===== src/rtl/fetch_pkg.sv =====
// Shared types, default widths and helpers for the fetch controller.
// Used by fetch_ctrl and fetch_ras (the latter only under FETCH_RAS_EN).
package fetch_pkg;

   localparam int unsigned PcWDefault       = 8;
   localparam int unsigned OffWDefault      = 8;
   localparam int unsigned RasDepthDefault  = 4;

   typedef enum logic [1:0] {
      IDLE   = 2'd0,
      RUN    = 2'd1,
      HALTED = 2'd2
   } fetch_state_e;

   // Sign-extends the low 'width' bits of val to 32 bits (width in 1..32).
   function automatic logic [31:0] sext32(input logic [31:0] val, input int unsigned width);
      logic signed [31:0] w_shl;
      logic signed [31:0] w_res;
      w_shl = $signed(val << (32 - width));
      w_res = w_shl >>> (32 - width);
      return $unsigned(w_res);
   endfunction

endpackage


===== src/rtl/fetch_ras.sv =====
// Return-address stack: LIFO storage with occupancy count, full/empty flags,
// push/pop/clear controls and asynchronous active-low reset.
module fetch_ras
   import fetch_pkg::*;
#(
   parameter int unsigned Width = PcWDefault,
   parameter int unsigned Depth = RasDepthDefault
) (
   input  logic             i_clk,
   input  logic             i_rst_n,
   input  logic             i_clear,
   input  logic             i_push,
   input  logic             i_pop,
   input  logic [Width-1:0] i_data,
   output logic [Width-1:0] o_top,
   output logic             o_full,
   output logic             o_empty
);

   localparam int unsigned PtrW = $clog2(Depth);

   logic [Width-1:0] r_mem [Depth];
   logic [PtrW:0]    r_cnt;
   logic [PtrW-1:0]  w_wr_idx;
   logic [PtrW-1:0]  w_top_idx;

   assign w_wr_idx  = r_cnt[PtrW-1:0];
   assign w_top_idx = r_cnt[PtrW-1:0] - PtrW'(1);
   assign o_full    = (r_cnt == (PtrW+1)'(Depth));
   assign o_empty   = (r_cnt == '0);
   assign o_top     = r_mem[w_top_idx];

   always_ff @(posedge i_clk or negedge i_rst_n) begin
      if (!i_rst_n) begin
         r_cnt <= '0;
         for (int i = 0; i < int'(Depth); i++) begin
            r_mem[i] <= '0;
         end
      end else if (i_clear) begin
         r_cnt <= '0;
      end else if (i_push && !o_full) begin
         r_mem[w_wr_idx] <= i_data;
         r_cnt           <= r_cnt + 1'b1;
      end else if (i_pop && !o_empty) begin
         r_cnt <= r_cnt - 1'b1;
      end
   end

endmodule


===== src/rtl/fetch_ctrl.sv =====
// Program counter / next-instruction controller with IDLE/RUN/HALTED FSM.
// Define FETCH_RAS_EN to build the return-address stack for Call/Ret.
module fetch_ctrl
   import fetch_pkg::*;
#(
   parameter int unsigned PC_W      = PcWDefault,
   parameter int unsigned OFF_W     = OffWDefault,
   parameter int unsigned RAS_DEPTH = RasDepthDefault
) (
   input  logic             CLK,
   input  logic             Reset_n,
   input  logic             Start,
   input  logic             Halt,
   input  logic             Branch,
   input  logic             BranchCond,
   input  logic             Jump,
   input  logic             Call,
   input  logic             Ret,
   input  logic [OFF_W-1:0] Offset,
   input  logic [PC_W-1:0]  Target,
   input  logic [PC_W-1:0]  Start_Addr,
   output logic [PC_W-1:0]  PC,
   output logic             Running,
   output logic             Done,
   output logic             StackErr
);

   fetch_state_e     r_state;
   fetch_state_e     w_state_d;
   logic [PC_W-1:0]  r_pc;
   logic [PC_W-1:0]  w_pc_d;
   logic [PC_W-1:0]  w_pc_inc;
   logic [31:0]      w_off_ext32;
   logic [PC_W-1:0]  w_off_ext;

   assign w_pc_inc    = r_pc + PC_W'(1);
   assign w_off_ext32 = sext32(32'(Offset), OFF_W);
   assign w_off_ext   = w_off_ext32[PC_W-1:0];

`ifdef FETCH_RAS_EN
   logic            r_stack_err;
   logic            w_stack_err_d;
   logic            w_ras_push;
   logic            w_ras_pop;
   logic            w_ras_clear;
   logic            w_ras_full;
   logic            w_ras_empty;
   logic [PC_W-1:0] w_ras_top;

   fetch_ras #(
      .Width (PC_W),
      .Depth (RAS_DEPTH)
   ) u_ras (
      .i_clk   (CLK),
      .i_rst_n (Reset_n),
      .i_clear (w_ras_clear),
      .i_push  (w_ras_push),
      .i_pop   (w_ras_pop),
      .i_data  (w_pc_inc),
      .o_top   (w_ras_top),
      .o_full  (w_ras_full),
      .o_empty (w_ras_empty)
   );
`else
   logic w_unused_ret;
   assign w_unused_ret = Ret;
`endif

   always_comb begin
      w_state_d = r_state;
      w_pc_d    = r_pc;
`ifdef FETCH_RAS_EN
      w_stack_err_d = r_stack_err;
      w_ras_push    = 1'b0;
      w_ras_pop     = 1'b0;
      w_ras_clear   = 1'b0;
`endif
      if (Start) begin
         w_state_d = RUN;
         w_pc_d    = Start_Addr;
`ifdef FETCH_RAS_EN
         w_ras_clear   = 1'b1;
         w_stack_err_d = 1'b0;
`endif
      end else if (r_state == RUN) begin
         if (Halt) begin
            w_state_d = HALTED;
`ifdef FETCH_RAS_EN
         end else if (Ret) begin
            if (!w_ras_empty) begin
               w_pc_d    = w_ras_top;
               w_ras_pop = 1'b1;
            end else begin
               w_pc_d        = w_pc_inc;
               w_stack_err_d = 1'b1;
            end
         end else if (Call) begin
            w_pc_d = Target;
            // A full stack keeps its existing entries; only the flag records the loss.
            if (!w_ras_full) begin
               w_ras_push = 1'b1;
            end else begin
               w_stack_err_d = 1'b1;
            end
`else
         end else if (Call) begin
            w_pc_d = Target;
`endif
         end else if (Jump) begin
            w_pc_d = Target;
         end else if (Branch || BranchCond) begin
            w_pc_d = r_pc + w_off_ext;
         end else begin
            w_pc_d = w_pc_inc;
         end
      end
   end

   always_ff @(posedge CLK or negedge Reset_n) begin
      if (!Reset_n) begin
         r_state <= IDLE;
         r_pc    <= '0;
      end else begin
         r_state <= w_state_d;
         r_pc    <= w_pc_d;
      end
   end

`ifdef FETCH_RAS_EN
   always_ff @(posedge CLK or negedge Reset_n) begin
      if (!Reset_n) begin
         r_stack_err <= 1'b0;
      end else begin
         r_stack_err <= w_stack_err_d;
      end
   end

   assign StackErr = r_stack_err;
`else
   assign StackErr = 1'b0;
`endif

   assign PC      = r_pc;
   assign Running = (r_state == RUN);
   assign Done    = (r_state == HALTED);

endmodule

===== config.mk =====
export PLATFORM = ihp-sg13g2
export DESIGN_NAME = fetch_ctrl
export DESIGN_NICKNAME = d
export VERILOG_FILES = /design/src/rtl/fetch_pkg.sv /design/src/rtl/fetch_ras.sv /design/src/rtl/fetch_ctrl.sv
export SDC_FILE = /design/constraint.sdc
export NUM_CORES = 1
export LEC_CHECK = 0
export ABC_AREA = 0
export BUFFER_PORTS_ARGS = -buffer_cell sg13g2_buf_2
export CAP_MARGIN = 20
export CELL_PAD_IN_SITES_DETAIL_PLACEMENT = 1
export CELL_PAD_IN_SITES_GLOBAL_PLACEMENT = 1
export CORE_MARGIN = 20
export CORE_UTILIZATION = 41
export CTS_CLUSTER_DIAMETER = 120
export CTS_CLUSTER_SIZE = 5
export DETAILED_ROUTE_END_ITERATION = 8
export MAX_ROUTING_LAYER = Metal4
export PLACE_DENSITY_LB_ADDON = 0.1
export SYNTH_ARGS = -nofsm -noshare
export SYNTH_HDL_FRONTEND = slang
export SYNTH_HIERARCHICAL = 1
export SYNTH_SLANG_ARGS = --single-unit

===== constraint.sdc =====
create_clock -name CLK -period 3.73 [get_ports CLK]
set_input_delay 0 -clock CLK [delete_from_list [all_inputs] [get_ports CLK]]
set_output_delay 0 -clock CLK [all_outputs]
set_load 0.005 [all_outputs]

### Word level (Yosys, flattened, before mapping)

Index checks and enable logic that the tools add are counted.

* register bits after elaboration: 10
* latch bits: 0
* bits in writable memories: 0
* memory bits (read-only): 0
* input port bits: 33
* output and inout bits: 11
* memories kept: 0

* add/sub/neg operators: 2
* multiply operators: 0
* div/mod/pow operators: 0
* order comparisons: 0
* equal/unequal tests: 3
* shift operators: 0
* multiplexer cells: 9
* bitwise gates (word level): 0
* reductions and logical operators: 5

Operator list (count)
* $mux W8: 6
* $add A8 B1 Y8 const B: 1
* $add A8 B8 Y8: 1
* $mux W2: 3
* $reduce_and A2 Y1: 2
* $reduce_bool A2 Y1: 2
* $eq A2 B1 Y1 const B: 1
* $eq A2 B2 Y1 const B: 1
* $ne A2 B2 Y1 const B: 1
* $logic_or A1 B1 Y1: 1

### Longest topological paths before layout

Gate-level depths: netlist of the first run.

* depth after elaboration: 7
* mapped depth: 9
* mapped depth without buffers: 7

### Least setup slack after synthesis of the first run

Ideal clock, no wire load.

* path kind: reg2reg
* start point: register r_pc[0] (netlist: PC[0])
* end point: register r_pc[5] (netlist: PC[5])
* library setup time: 0.138 ns
* data arrival time: 1.093 ns
* data required time: 3.592 ns
* setup slack: 2.499 ns
* stages on the path, launching flop included: 9
* clock period less this slack: 1.231 ns
* cell sequence: dfrbpq_1 -> a21o_1 -> nand3_1 -> buf_8 -> nand3_1 -> a221oi_1 -> a21o_1 -> nand3b_1 -> a221oi_1

* cells in the longest elaborated chain, start to end: 7
* elaborated cells on any way between the ends: 8

Ends and longest elaborated chain
* start, declared: line fetch_ctrl.sv:30 `logic [PC_W-1:0] r_pc;`
* start signal, assigned: line fetch_ctrl.sv:125 `r_pc <= w_pc_d;`
* $add A8 B1 Y8 or $add A8 B8 Y8 (tied branches): line fetch_ctrl.sv:36, fetch_ctrl.sv:112
* $mux W8 *: line fetch_ctrl.sv:111 `end else if (Branch || BranchCond) begin`
* $mux W8 *: line fetch_ctrl.sv:109 `end else if (Jump) begin`
* $mux W8 *: line fetch_ctrl.sv:106 `end else if (Call) begin`
* $mux W8 *: line fetch_ctrl.sv:86 `if (Halt) begin`
* $mux W8 *: line fetch_ctrl.sv:85 `end else if (r_state == RUN) begin`
* $mux W8 *: line fetch_ctrl.sv:78 `if (Start) begin`

Every way passes the cells marked *; elsewhere a longest branch is shown, timed or not. The select of a mux whose other input is x is not followed.
A chain may end at the register's enable or synchronous reset.

### Worst setup path in the final report of the first run

Ends and elaborated chain as after synthesis.

==> impl_metrics.csv, run 1 <==
group,metric,value,unit
placement,place.gp.congestion,0.657,
floorplanning,coreArea,0.00490,mm2
hold_path,min_from,"Start",
timing,holdWs,6.15,ps
timing,hold_viol_final,0,
power_and_ir_drop,power.density,128,mW/mm2
timing,drv_fanout,0,
setup_path,rr_startpoint,"PC[0]",
finish,diodes,0,
timing,clock-skew-final,2.06,ps
grt,grt_max_degree,9,
drt,wl_metal2,3250,um
logic_synthesis,ys_seq_area_share,22.8,%
drt,drcViolationCount,0,
placement,port_buffers,41,
setup_path,cp.required,3750,ps
power_and_ir_drop,ir_worst_vdd,0.00157,V
setup_path,critPathKind,"register to register",
finish,nFillCells,381,
clocking,clock-sinks,10,
logic_synthesis,yosysMostFrequentCell,"nand2_1",
timing,period_minus_slack,1520,ps
drt,drt-wirelength-per-cell,25.5,um
floorplanning,rows,18,
drt,drtIter0Drc,99,
logic_synthesis,yosysUniqueCellTypes,30,
timing,finalMaxSlewViolations,0,
floorplanning,io_pins,44,
drt,vias,1433,
setup_path,cp-end-kind,"register",
grt,busiest_layer,"Metal2",
run_status,run_status,"finished clean",
grt,antenna_found_initial,0,
finish,fin_nets,266,
drt,ant_nets,0,
logic_synthesis,synth_common_cells,"nand2_1, o21ai_1, nand3_1, a21oi_1, nor2_1",
logic_synthesis,yosysTopAreaCellShare,22.8,%
clocking,cts_made_buffers,3,
floorplanning,dieHeight,112,um
logic_synthesis,post_synth.cell_area_avg,11.5,um2
logic_synthesis,synth.cell_area,0.00215,mm2
timing,rsz0062_at_grt,"no",
clocking,tritoncts,"built",
grt,use_metal4,0,%
grt,use_metal2,17.6,%
hold_path,hp-class,"input port to register",
clocking,clk_pin_slew_worst_paths,40,ps
finish,syn2layout_area_growth,20.5,%
logic_synthesis,ys_warn_count,3,
clocking,cts_htree_levels,1,
drt,routed_wl,5880,um
clocking,clock_latency,170,ps
placement,dp_slack,2240,ps
timing,tightest_slew,390,ps
drt,wl_metal3,2560,um
timing,layout_setup_ws,2210,ps
grt,use_metal3,9.72,%
floorplanning,die_w,112,um
timing,timing.setup.tns,0,ps
clocking,post-cts-setup-buffer-count,0,
timing,setup_viol,0,
timing,relSlewSlack,84.5,%
timing,fmax,656,MHz
floorplanning,die_area,0.0126,mm2
logic_synthesis,synth_nets,219,
grt,grt_use_total,9.17,%
power_and_ir_drop,total_power,332,uW
finish,final_core_util,52.8,%
setup_path,cp-startpoint,"PC[0]",
grt,grt_pass1_vias,1552,
logic_synthesis,netlist_instances,186,
logic_synthesis,yosysTopAreaCell,"dfrbpq_1",
power_and_ir_drop,p_leak,132,nW
timing,finalCritPeriodShare,40.9,%
finish,drive_gt1_share,20.3,%
drt,first_pass_iters,4,
clocking,cts.path.max_buffers,2,
placement,dp_hpwl,4840,um
job,timing.max_cap.violations,0,
logic_synthesis,synth-main-ff-cell,"dfrbpq_1",
clocking,clockRootBuffer,"buf_4",
setup_path,startpoint_type,"register",
setup_path,path_max_fanout,8,
drt,wl_metal4,68,um
grt,globalRouteOverflowTotal,0,
floorplanning,start_util,43.8,%
grt,grt_pass1_wl,9360,um
logic_synthesis,ys_seq_elements,10,
setup_path,arrival,1550,ps
drt,via_per_inst,6.20,
logic_synthesis,synth.top_cells.by_area,"dfrbpq_1, nand2_1, o21ai_1",
floorplanning,tap_cells,0,
## placed cells by master (no fill, tap or decap)
cell and n:
a21o_1 7, a21oi_1 12, a221oi_1 5, a22oi_1 6, and2_1 3, and3_1 2, buf_1 9, buf_2 41
buf_4 3, dfrbpq_1 10, dlygate4sd3_1 5, inv_1 5, nand2_1 25, nand2_2 2, nand2b_1 6, nand3_1 18
nand3b_1 3, nand4_1 6, nor2_1 12, nor2_2 1, nor2b_1 6, nor3_1 8, nor4_1 1, o21ai_1 20
or2_1 5, or3_1 3, or4_1 1, tielo 1, xnor2_1 4, xor2_1 1
## kinds of logic (layout without fill, tap and decap cells)
| kind of cell | Yosys count | in the layout | synth area share, % |
|---|---|---|---|
| simple gates | 102 | 102 | 42.4 |
| compound gates | 50 | 50 | 24.1 |
| buf+inv | 18 | 63 | 6.93 |
| flops | 10 | 10 | 22.8 |
| xor+xnor | 5 | 5 | 3.38 |
| other cells | 1 | 1 | 0.338 |
## per-stage QoR
stage / instances / instance area (um2)
final: 231 / 2590
after global routing: 231 / 2590
after CTS: 230 / 2570
after detailed placement: 223 / 2460
after global placement: 223 / 2460
after floorplan: 186 / 2150
## metal layers
| layer | part of all wire (%) | vias to the layer above |
|---|---|---|
| Metal3 | 44 | 14 |
| Metal4 | 1.2 | 0 |
| Metal2 | 55 | 661 |
| Metal5 | 0 | - |
| Metal1 | - | 758 |
## area by class of cell
| type | instances | area, um2 | area share, % |
|---|---|---|---|
| Inverter | 5 | 27.2 | 1.05 |
| Sequential cell | 10 | 490 | 18.9 |
| Timing Repair Buffer | 55 | 519 | 20.1 |
| Clock buffer | 3 | 43.5 | 1.68 |
| Tie cell | 1 | 7.26 | 0.281 |
| Multi-Input combinational cell | 157 | 1500 | 58.0 |
## power breakdown
part | switching [mW] | internal [mW] | total (mW)
clock | 0.0229 | 0.0295 | 0.0525
combinational | 0.0614 | 0.0497 | 0.111
sequential | 0.0115 | 0.157 | 0.168
total | 0.0957 | 0.236 | 0.332
## critical path, cell delays in order (launching register included)
cell and delay [ps]:
dfrbpq_1 250, a21o_1 140, nand3_1 270, a221oi_1 270
nor2b_1 100, a21o_1 140, and2_1 80, a221oi_1 140
## state kept, by name, summed over array words and instances, names as in the netlist
name     cells
r_state      2
PC           8
## final timing paths
kind,end,slack (ps),cells past startpoint
max,PC[5],2210,7
min,r_state[1],6,2
max reg2reg,PC[5],2210,7
min reg2reg,r_state[1],310,2
max in group asynchronous,PC[1],3060,3
min in group asynchronous,r_state[1],360,2
## timing repair
action                                 in CTS  in global routing
hold buffers                                4                  1
setup endpoints to repair                   0                  0
endpoints found under the hold margin       4                  2
resized for setup                           0                  0
(Power assumes the default switching activity.)
==> run 2: changes to the inputs <==
CORE_UTILIZATION = 34   (was 41)
clock period = 1.4 ns   (was 3.73 ns; I/O delays follow)
==> run 2 against run 1 <==
Non-clock buffer count up 18. Core utilization down 7.5 points. Final area up 5.0%. Maximum frequency up 14%. Critical endpoint is now PC[1].
==> impl_metrics.csv, run 2 (same netlist as run 1, synthesis figures left out) <==
group,metric,value,unit
floorplanning,rows,20,
finish,diodes,0,
finish,fin_nets,284,
grt,busiest_layer,"Metal2",
finish,largest_reg_flops,8,
clocking,cts_htree_levels,1,
clocking,clock-sinks,10,
timing,setup_viol,0,
power_and_ir_drop,p_leak,187,nW
finish,design_area,0.00272,mm2
drt,drtIter0Drc,61,
grt,use_metal4,0,%
setup_path,cp-end-kind,"register",
power_and_ir_drop,power.density,340,mW/mm2
power_and_ir_drop,internal_power,645,uW
placement,port_buffers,41,
grt,grt_pass1_vias,1609,
floorplanning,dieHeight,119,um
timing,tightest_slew,264,ps
power_and_ir_drop,power_frac_seq,48.2,%
setup_path,arrival,1380,ps
setup_path,cp_cell_sequence,"buf_1 > buf_1 > buf_1 > buf_1 > buf_1 > buf_1 > buf_1 > nand2_1 > nand3_1 > nand2_1 > o21ai_1 > a22oi_1 > o21ai_1",
placement,placed_area,0.00253,mm2
grt,antenna_found_initial,0,
drt,via_per_inst,6.11,
power_and_ir_drop,ir_worst_vdd,0.00419,V
clocking,cts_made_buffers,3,
finish,final_common_cell,"buf_2",
timing,finalMaxSlewViolations,0,
clocking,cts.path.max_buffers,2,
timing,drv_fanout,0,
grt,grt_pass1_wl,10200,um
grt,grt_max_degree,9,
timing,clock-skew-final,0.672,ps
floorplanning,tap_cells,0,
run_status,run_status,"finished clean",
drt,ant_nets,0,
clocking,clk_pin_slew_worst_paths,40,ps
setup_path,crit_top_cell,"buf_1",
clocking,tritoncts,"built",
setup_path,path_max_fanout,4,
setup_path,critPathKind,"register to register",
grt,grt_use_total,8.78,%
hold_path,hp-class,"input port to register",
finish,syn2layout_area_growth,26.5,%
floorplanning,coreArea,0.00599,mm2
floorplanning,die_area,0.0143,mm2
setup_path,slowest_stage,"dfrbpq_2",
placement,place.gp.congestion,0.661,
drt,drcViolationCount,0,
timing,rsz0062_at_grt,"yes",
power_and_ir_drop,net-switching-power,278,uW
timing,hold_viol_final,0,
finish,final_core_util,45.4,%
power_and_ir_drop,p_comb_share,35.4,%
power_and_ir_drop,switching_share,30.1,%
grt,use_metal2,16.4,%
setup_path,cp.required,1440,ps
floorplanning,start_util,35.8,%
timing,finalCritPeriodShare,95.7,%
grt,globalRouteOverflowTotal,0,
clocking,clock_latency,170,ps
finish,mostFrequentLayoutCells,"buf_2, buf_1, nand2_1, o21ai_1, nand3_1",
power_and_ir_drop,clockPowerShare,16.4,%
timing,relSlewSlack,89.5,%
clocking,clockRootBuffer,"buf_4",
floorplanning,die_w,119,um
job,timing.max_cap.violations,0,
timing,period_minus_slack,1340,ps
setup_path,startpoint_type,"register",
drt,routed_wl,6440,um
drt,drt-wirelength-per-cell,25.9,um
finish,drive_gt1_share,20.5,%
grt,use_metal3,9.64,%
drt,vias,1521,
setup_path,worst_path_largest_cell_delay,200,ps
drt,first_pass_iters,4,
placement,dp_hpwl,5230,um
timing,fmax,747,MHz
floorplanning,io_pins,44,
## run 2: cell types whose count changed in the layout (fill, tap and decap cells not counted)
cell	before	now
dfrbpq_1	10	8
dfrbpq_2	0	2
buf_2	41	43
dlygate4sd3_1	5	4
buf_1	9	26
## run 2: metrics by stage
step	hold slack (ps)	instances	TNS (ps)	total power [mW]	setup WS (ps)
floorplan	97.0	186	0	0.628	169
global placement	165	232	0	0.736	52.7
detailed placement	171	232	-30.8	0.748	-16.6
CTS	1.97	239	0	0.907	13.9
global route	39.8	249	-252	0.981	-86.3
finish	19.7	249	0	0.923	60.9
## run 2: power by group through the flow
stage | registers (mW) | clock network, mW | logic [mW]
floorplan | 0.442 | 0 | 0.186
CTS | 0.443 | 0.154 | 0.309
global placement | 0.445 | 0 | 0.291
finish | 0.445 | 0.152 | 0.327
global route | 0.448 | 0.166 | 0.367
detailed placement | 0.447 | 0 | 0.301
## run 2: worst max-delay path, delay by kind of cell (launching register included)
| family | cells | cell delay (ps) |
|---|---|---|
| and+or+nand+nor | 3 | 200 |
| AOI/OAI and AO/OA | 3 | 320 |
| DFF | 1 | 200 |
| buffers and inverters | 7 | 470 |
## run 2: timing repair
item                                    CTS  global route
hold buffers                              3             1
hold endpoints to repair                  3             2
endpoints found under the setup margin    4             6
gates cloned                              0             0
gates resized for setup                   0             3
setup buffers                             1             9
pin swaps                                 1            14
## run 2: path summary, 6_finish.rpt
path / startpoint / to / slack (ps) / cells after the start
setup / recovery: PC[0] / PC[1] / 60 / 13
min in group asynchronous: Reset_n / r_state[1] / 370 / 2
max in group asynchronous: Reset_n / PC[0] / 700 / 3
hold / removal: Start_Addr[0] / PC[0] / 20 / 3
setup reg to reg: PC[0] / PC[1] / 60 / 13
hold reg to reg: r_state[1] / r_state[1] / 320 / 2
## run 2: area by class of cell
type	count	area (um2)
Multi-Input combinational cell	157	1500
Inverter	5	27.2
Tie cell	1	7.26
Sequential cell	10	494
Timing Repair Buffer	73	644
Clock buffer	3	43.5
Fill cell	497	3270
## run 2: per-layer routing
metal	up-vias	part of all wire, %	routed length (um)
Metal1	800	-	-
Metal2	704	56	3580
Metal3	17	43	2800
Metal4	0	0.96	62
Metal5	-	0	0
==> run 3: changes to the inputs <==
ABC_AREA = 1   (was 0)
CORE_UTILIZATION = 31   (was 34)
==> run 3 against run 2 <==
Final area fell by 26%. Synthesized cell count fell by 34%. Cell count fell by 30%. First-iteration DRC count fell by 39%. Clock skew rose by 2.4 ps. Count of clock-buffer cells in the layout did not move. Clock power fell by 3%. Critical path type unchanged.
==> impl_metrics.csv, run 3 <==
group,metric,value,unit
placement,place.gp.congestion,0.642,
clocking,tritoncts,"built",
job,timing.max_cap.violations,0,
timing,clock-skew-final,3.11,ps
setup_path,critPathKind,"register to register",
grt,grt_pass1_vias,983,
power_and_ir_drop,power.density,436,mW/mm2
setup_path,cp_cell_sequence,"inv_2 > nor2b_2 > o21ai_1 > nand2_1 > nand2_2 > nand2_2 > nand2_2 > nand2_2 > nand2_2 > nand2_2 > nand2_2 > nand2_2 > nand2_2 > nand2_2 > nand3_1 > nand2_1 > nand2_1 > nand2_1",
power_and_ir_drop,p_leak,146,nW
finish,syn2layout_area_growth,30.8,%
setup_path,cp.depth,18,
setup_path,slowest_stage,"dfrbpq_2",
floorplanning,tap_cells,0,
logic_synthesis,synth.top_cells.by_area,"dfrbpq_1, nand2_1, nand2_2",
logic_synthesis,synth_comb_area_leader,"simple AND/OR/NAND/NOR gates",
clocking,clockRootBuffer,"buf_4",
finish,layout.cells.non_filler,175,
logic_synthesis,yosysUniqueCellTypes,20,
hold_path,min_path_cells,2,
grt,grt_max_degree,9,
clocking,clk_pin_slew_worst_paths,40,ps
drt,routed_wl,4070,um
logic_synthesis,synth.cell_area,0.00154,mm2
timing,holdWs,17.2,ps
logic_synthesis,post_synth.cell_area_avg,12.6,um2
timing,relSlewSlack,92.6,%
grt,grt_pass1_wl,6280,um
drt,ant_nets,0,
grt,grt_use_total,6.55,%
logic_synthesis,synth_mux_area_share,0,%
setup_path,cp.required,1460,ps
clocking,cts_htree_levels,1,
clocking,clock_latency,170,ps
finish,nFillCells,363,
setup_path,worst_path_largest_cell_delay,200,ps
grt,globalRouteOverflowTotal,0,
drt,wl_metal2,2160,um
setup_path,cp.buffers_inverters,1,
grt,antenna_found_initial,0,
drt,drt-wirelength-per-cell,23.2,um
drt,drcViolationCount,0,
logic_synthesis,synth-main-ff-cell,"dfrbpq_1",
run_status,run_status,"finished clean",
finish,largest_reg_flops,8,
drt,vias,889,
placement,dp_slack,38.6,ps
setup_path,r2r_cells,18,
clocking,clock-sinks,10,
finish,drive_gt1_share,36.6,%
timing,tightest_slew,185,ps
drt,drtIter0Drc,37,
floorplanning,die_w,111,um
logic_synthesis,ys_warn_count,3,
clocking,cts.path.max_buffers,2,
logic_synthesis,synth_common_cells,"nand2_1, inv_1, nand2_2, dfrbpq_1, o21ai_1",
finish,fin_nets,210,
timing,finalMaxSlewViolations,0,
logic_synthesis,synthXorXnorAreaFrac,11.3,%
logic_synthesis,synthSimpleGateAreaFrac,33.5,%
power_and_ir_drop,ir_worst_vdd,0.00256,V
logic_synthesis,ys_seq_elements,10,
placement,port_buffers,41,
drt,wl_metal3,1890,um
drt,first_pass_iters,6,
logic_synthesis,synth_compound_area_share,15.3,%
clocking,cts_made_buffers,3,
timing,layout_setup_ws,94.7,ps
timing,finalCritPeriodShare,93.2,%
timing,hold_viol_final,0,
logic_synthesis,ys_seq_area_share,31.8,%
setup_path,path_delay_family,"simple AND/OR/NAND/NOR gates",
floorplanning,io_pins,44,
timing,setup_viol,0,
power_and_ir_drop,total_power,880,uW
floorplanning,rows,17,
timing,fmax,766,MHz
timing,drv_fanout,0,
drt,via_per_inst,5.08,
logic_synthesis,yosysTopAreaCellShare,31.8,%
logic_synthesis,synth_nets,155,
placement,dp_hpwl,3420,um
setup_path,path_max_fanout,3,
logic_synthesis,netlist_instances,122,
floorplanning,die_area,0.0122,mm2
floorplanning,coreArea,0.00450,mm2
setup_path,arrival,1360,ps
setup_path,startpoint_type,"register",
logic_synthesis,yosysTopAreaCell,"dfrbpq_1",
setup_path,cp-end-kind,"register",
timing,rsz0062_at_grt,"yes",
finish,mostFrequentLayoutCells,"buf_2, nand2_1, buf_1, nand2_2, inv_1",
drt,wl_metal4,15,um
setup_path,crit_top_cell,"nand2_2",
floorplanning,dieHeight,111,um
hold_path,hp-class,"input port to register",
placement,dp_cells,164,
logic_synthesis,yosysMostFrequentCell,"nand2_1",
timing,period_minus_slack,1310,ps
floorplanning,start_util,34.2,%
finish,final_common_cell,"buf_2",
finish,diodes,0,
==> run 3: cell count changes after synthesis, sizes merged, moves of 4 or more <==
cell | before | now
a21o | 7 | 2
a21oi | 12 | 6
a221oi | 5 | 0
buf | 13 | 4
inv | 5 | 13
nand3 | 18 | 7
nand4 | 6 | 0
nor2 | 13 | 5
nor3 | 8 | 0
o21ai | 20 | 10
or2 | 5 | 0
xnor2 | 4 | 8
==> run 3: metrics by stage <==
stage / TNS, ps / cell area [um2] / util, %
6_report: 0 / 2020 / 44.8
3_3_place_gp: 0 / 1910 / 42.3
2_1_floorplan: 0 / 1540 / -
5_1_grt: -144 / 2020 / 44.8
3_5_place_dp: 0 / 1910 / 42.3
4_1_cts: 0 / 1950 / 43.3
==> run 3: layer usage <==
layer   up-vias  part of all wire [%]  track usage, %
Metal4        0                  0.37               0
Metal5        -                     0               -
Metal1      503                     -               -
Metal3        8                    46            7.94
Metal2      378                    53            11.2
==> run 3: timing repair <==
item                                    in CTS  in global routing
setup buffers                                0                  9
gates resized for setup                      0                  4
hold buffers                                 0                  0
endpoints found under the setup margin       0                  2
==> run 3: where the power goes <==
part,switching [mW],internal (mW)
clock network,0.0683,0.0788
logic,0.142,0.141
registers,0.0226,0.427
total,0.233,0.647
==> run 3: final cells by class <==
class                   count  area, um2  share of cell area, %
clock buffers               3       43.5                   2.16
inverters                  13       74.4                   3.69
multi-input cells          94        933                   46.2
flip-flops and latches     10        494                   24.5
tie cells                   1       7.26                  0.360
repair buffers             54        466                   23.1
==> run 3: worst register-to-register path, stage by stage (launching register included) <==
cell and delay [ps]:
dfrbpq_2 200, inv_2 30, nor2b_2 80, o21ai_1 150, nand2_1 100, nand2_2 50
nand2_2 50, nand2_2 40, nand2_2 50, nand2_2 40, nand2_2 50, nand2_2 50
nand2_2 60, nand2_2 40, nand2_2 40, nand3_1 40, nand2_1 50, nand2_1 40
nand2_1 40
==> run 3: worst paths after layout <==
| kind | startpoint | to | slack (ps) |
|---|---|---|---|
| worst max-delay path | PC[1] | PC[7] | 90 |
| worst min-delay path | Start | r_state[1] | 20 |
| worst max register to register | PC[1] | PC[7] | 90 |
| worst min register to register | PC[1] | PC[1] | 320 |
| max in group asynchronous | Reset_n | PC[4] | 1120 |
| min in group asynchronous | Reset_n | PC[1] | 60 |
==> run 3: kinds of logic (layout without fill, tap and decap cells) <==
family	count (synthesis)	in the layout
AND/OR/NAND/NOR	58	58
AO/OA/AOI/OAI	24	24
buffers and inverters	17	70
XOR/XNOR	12	12
flip-flops	10	10
other	1	1
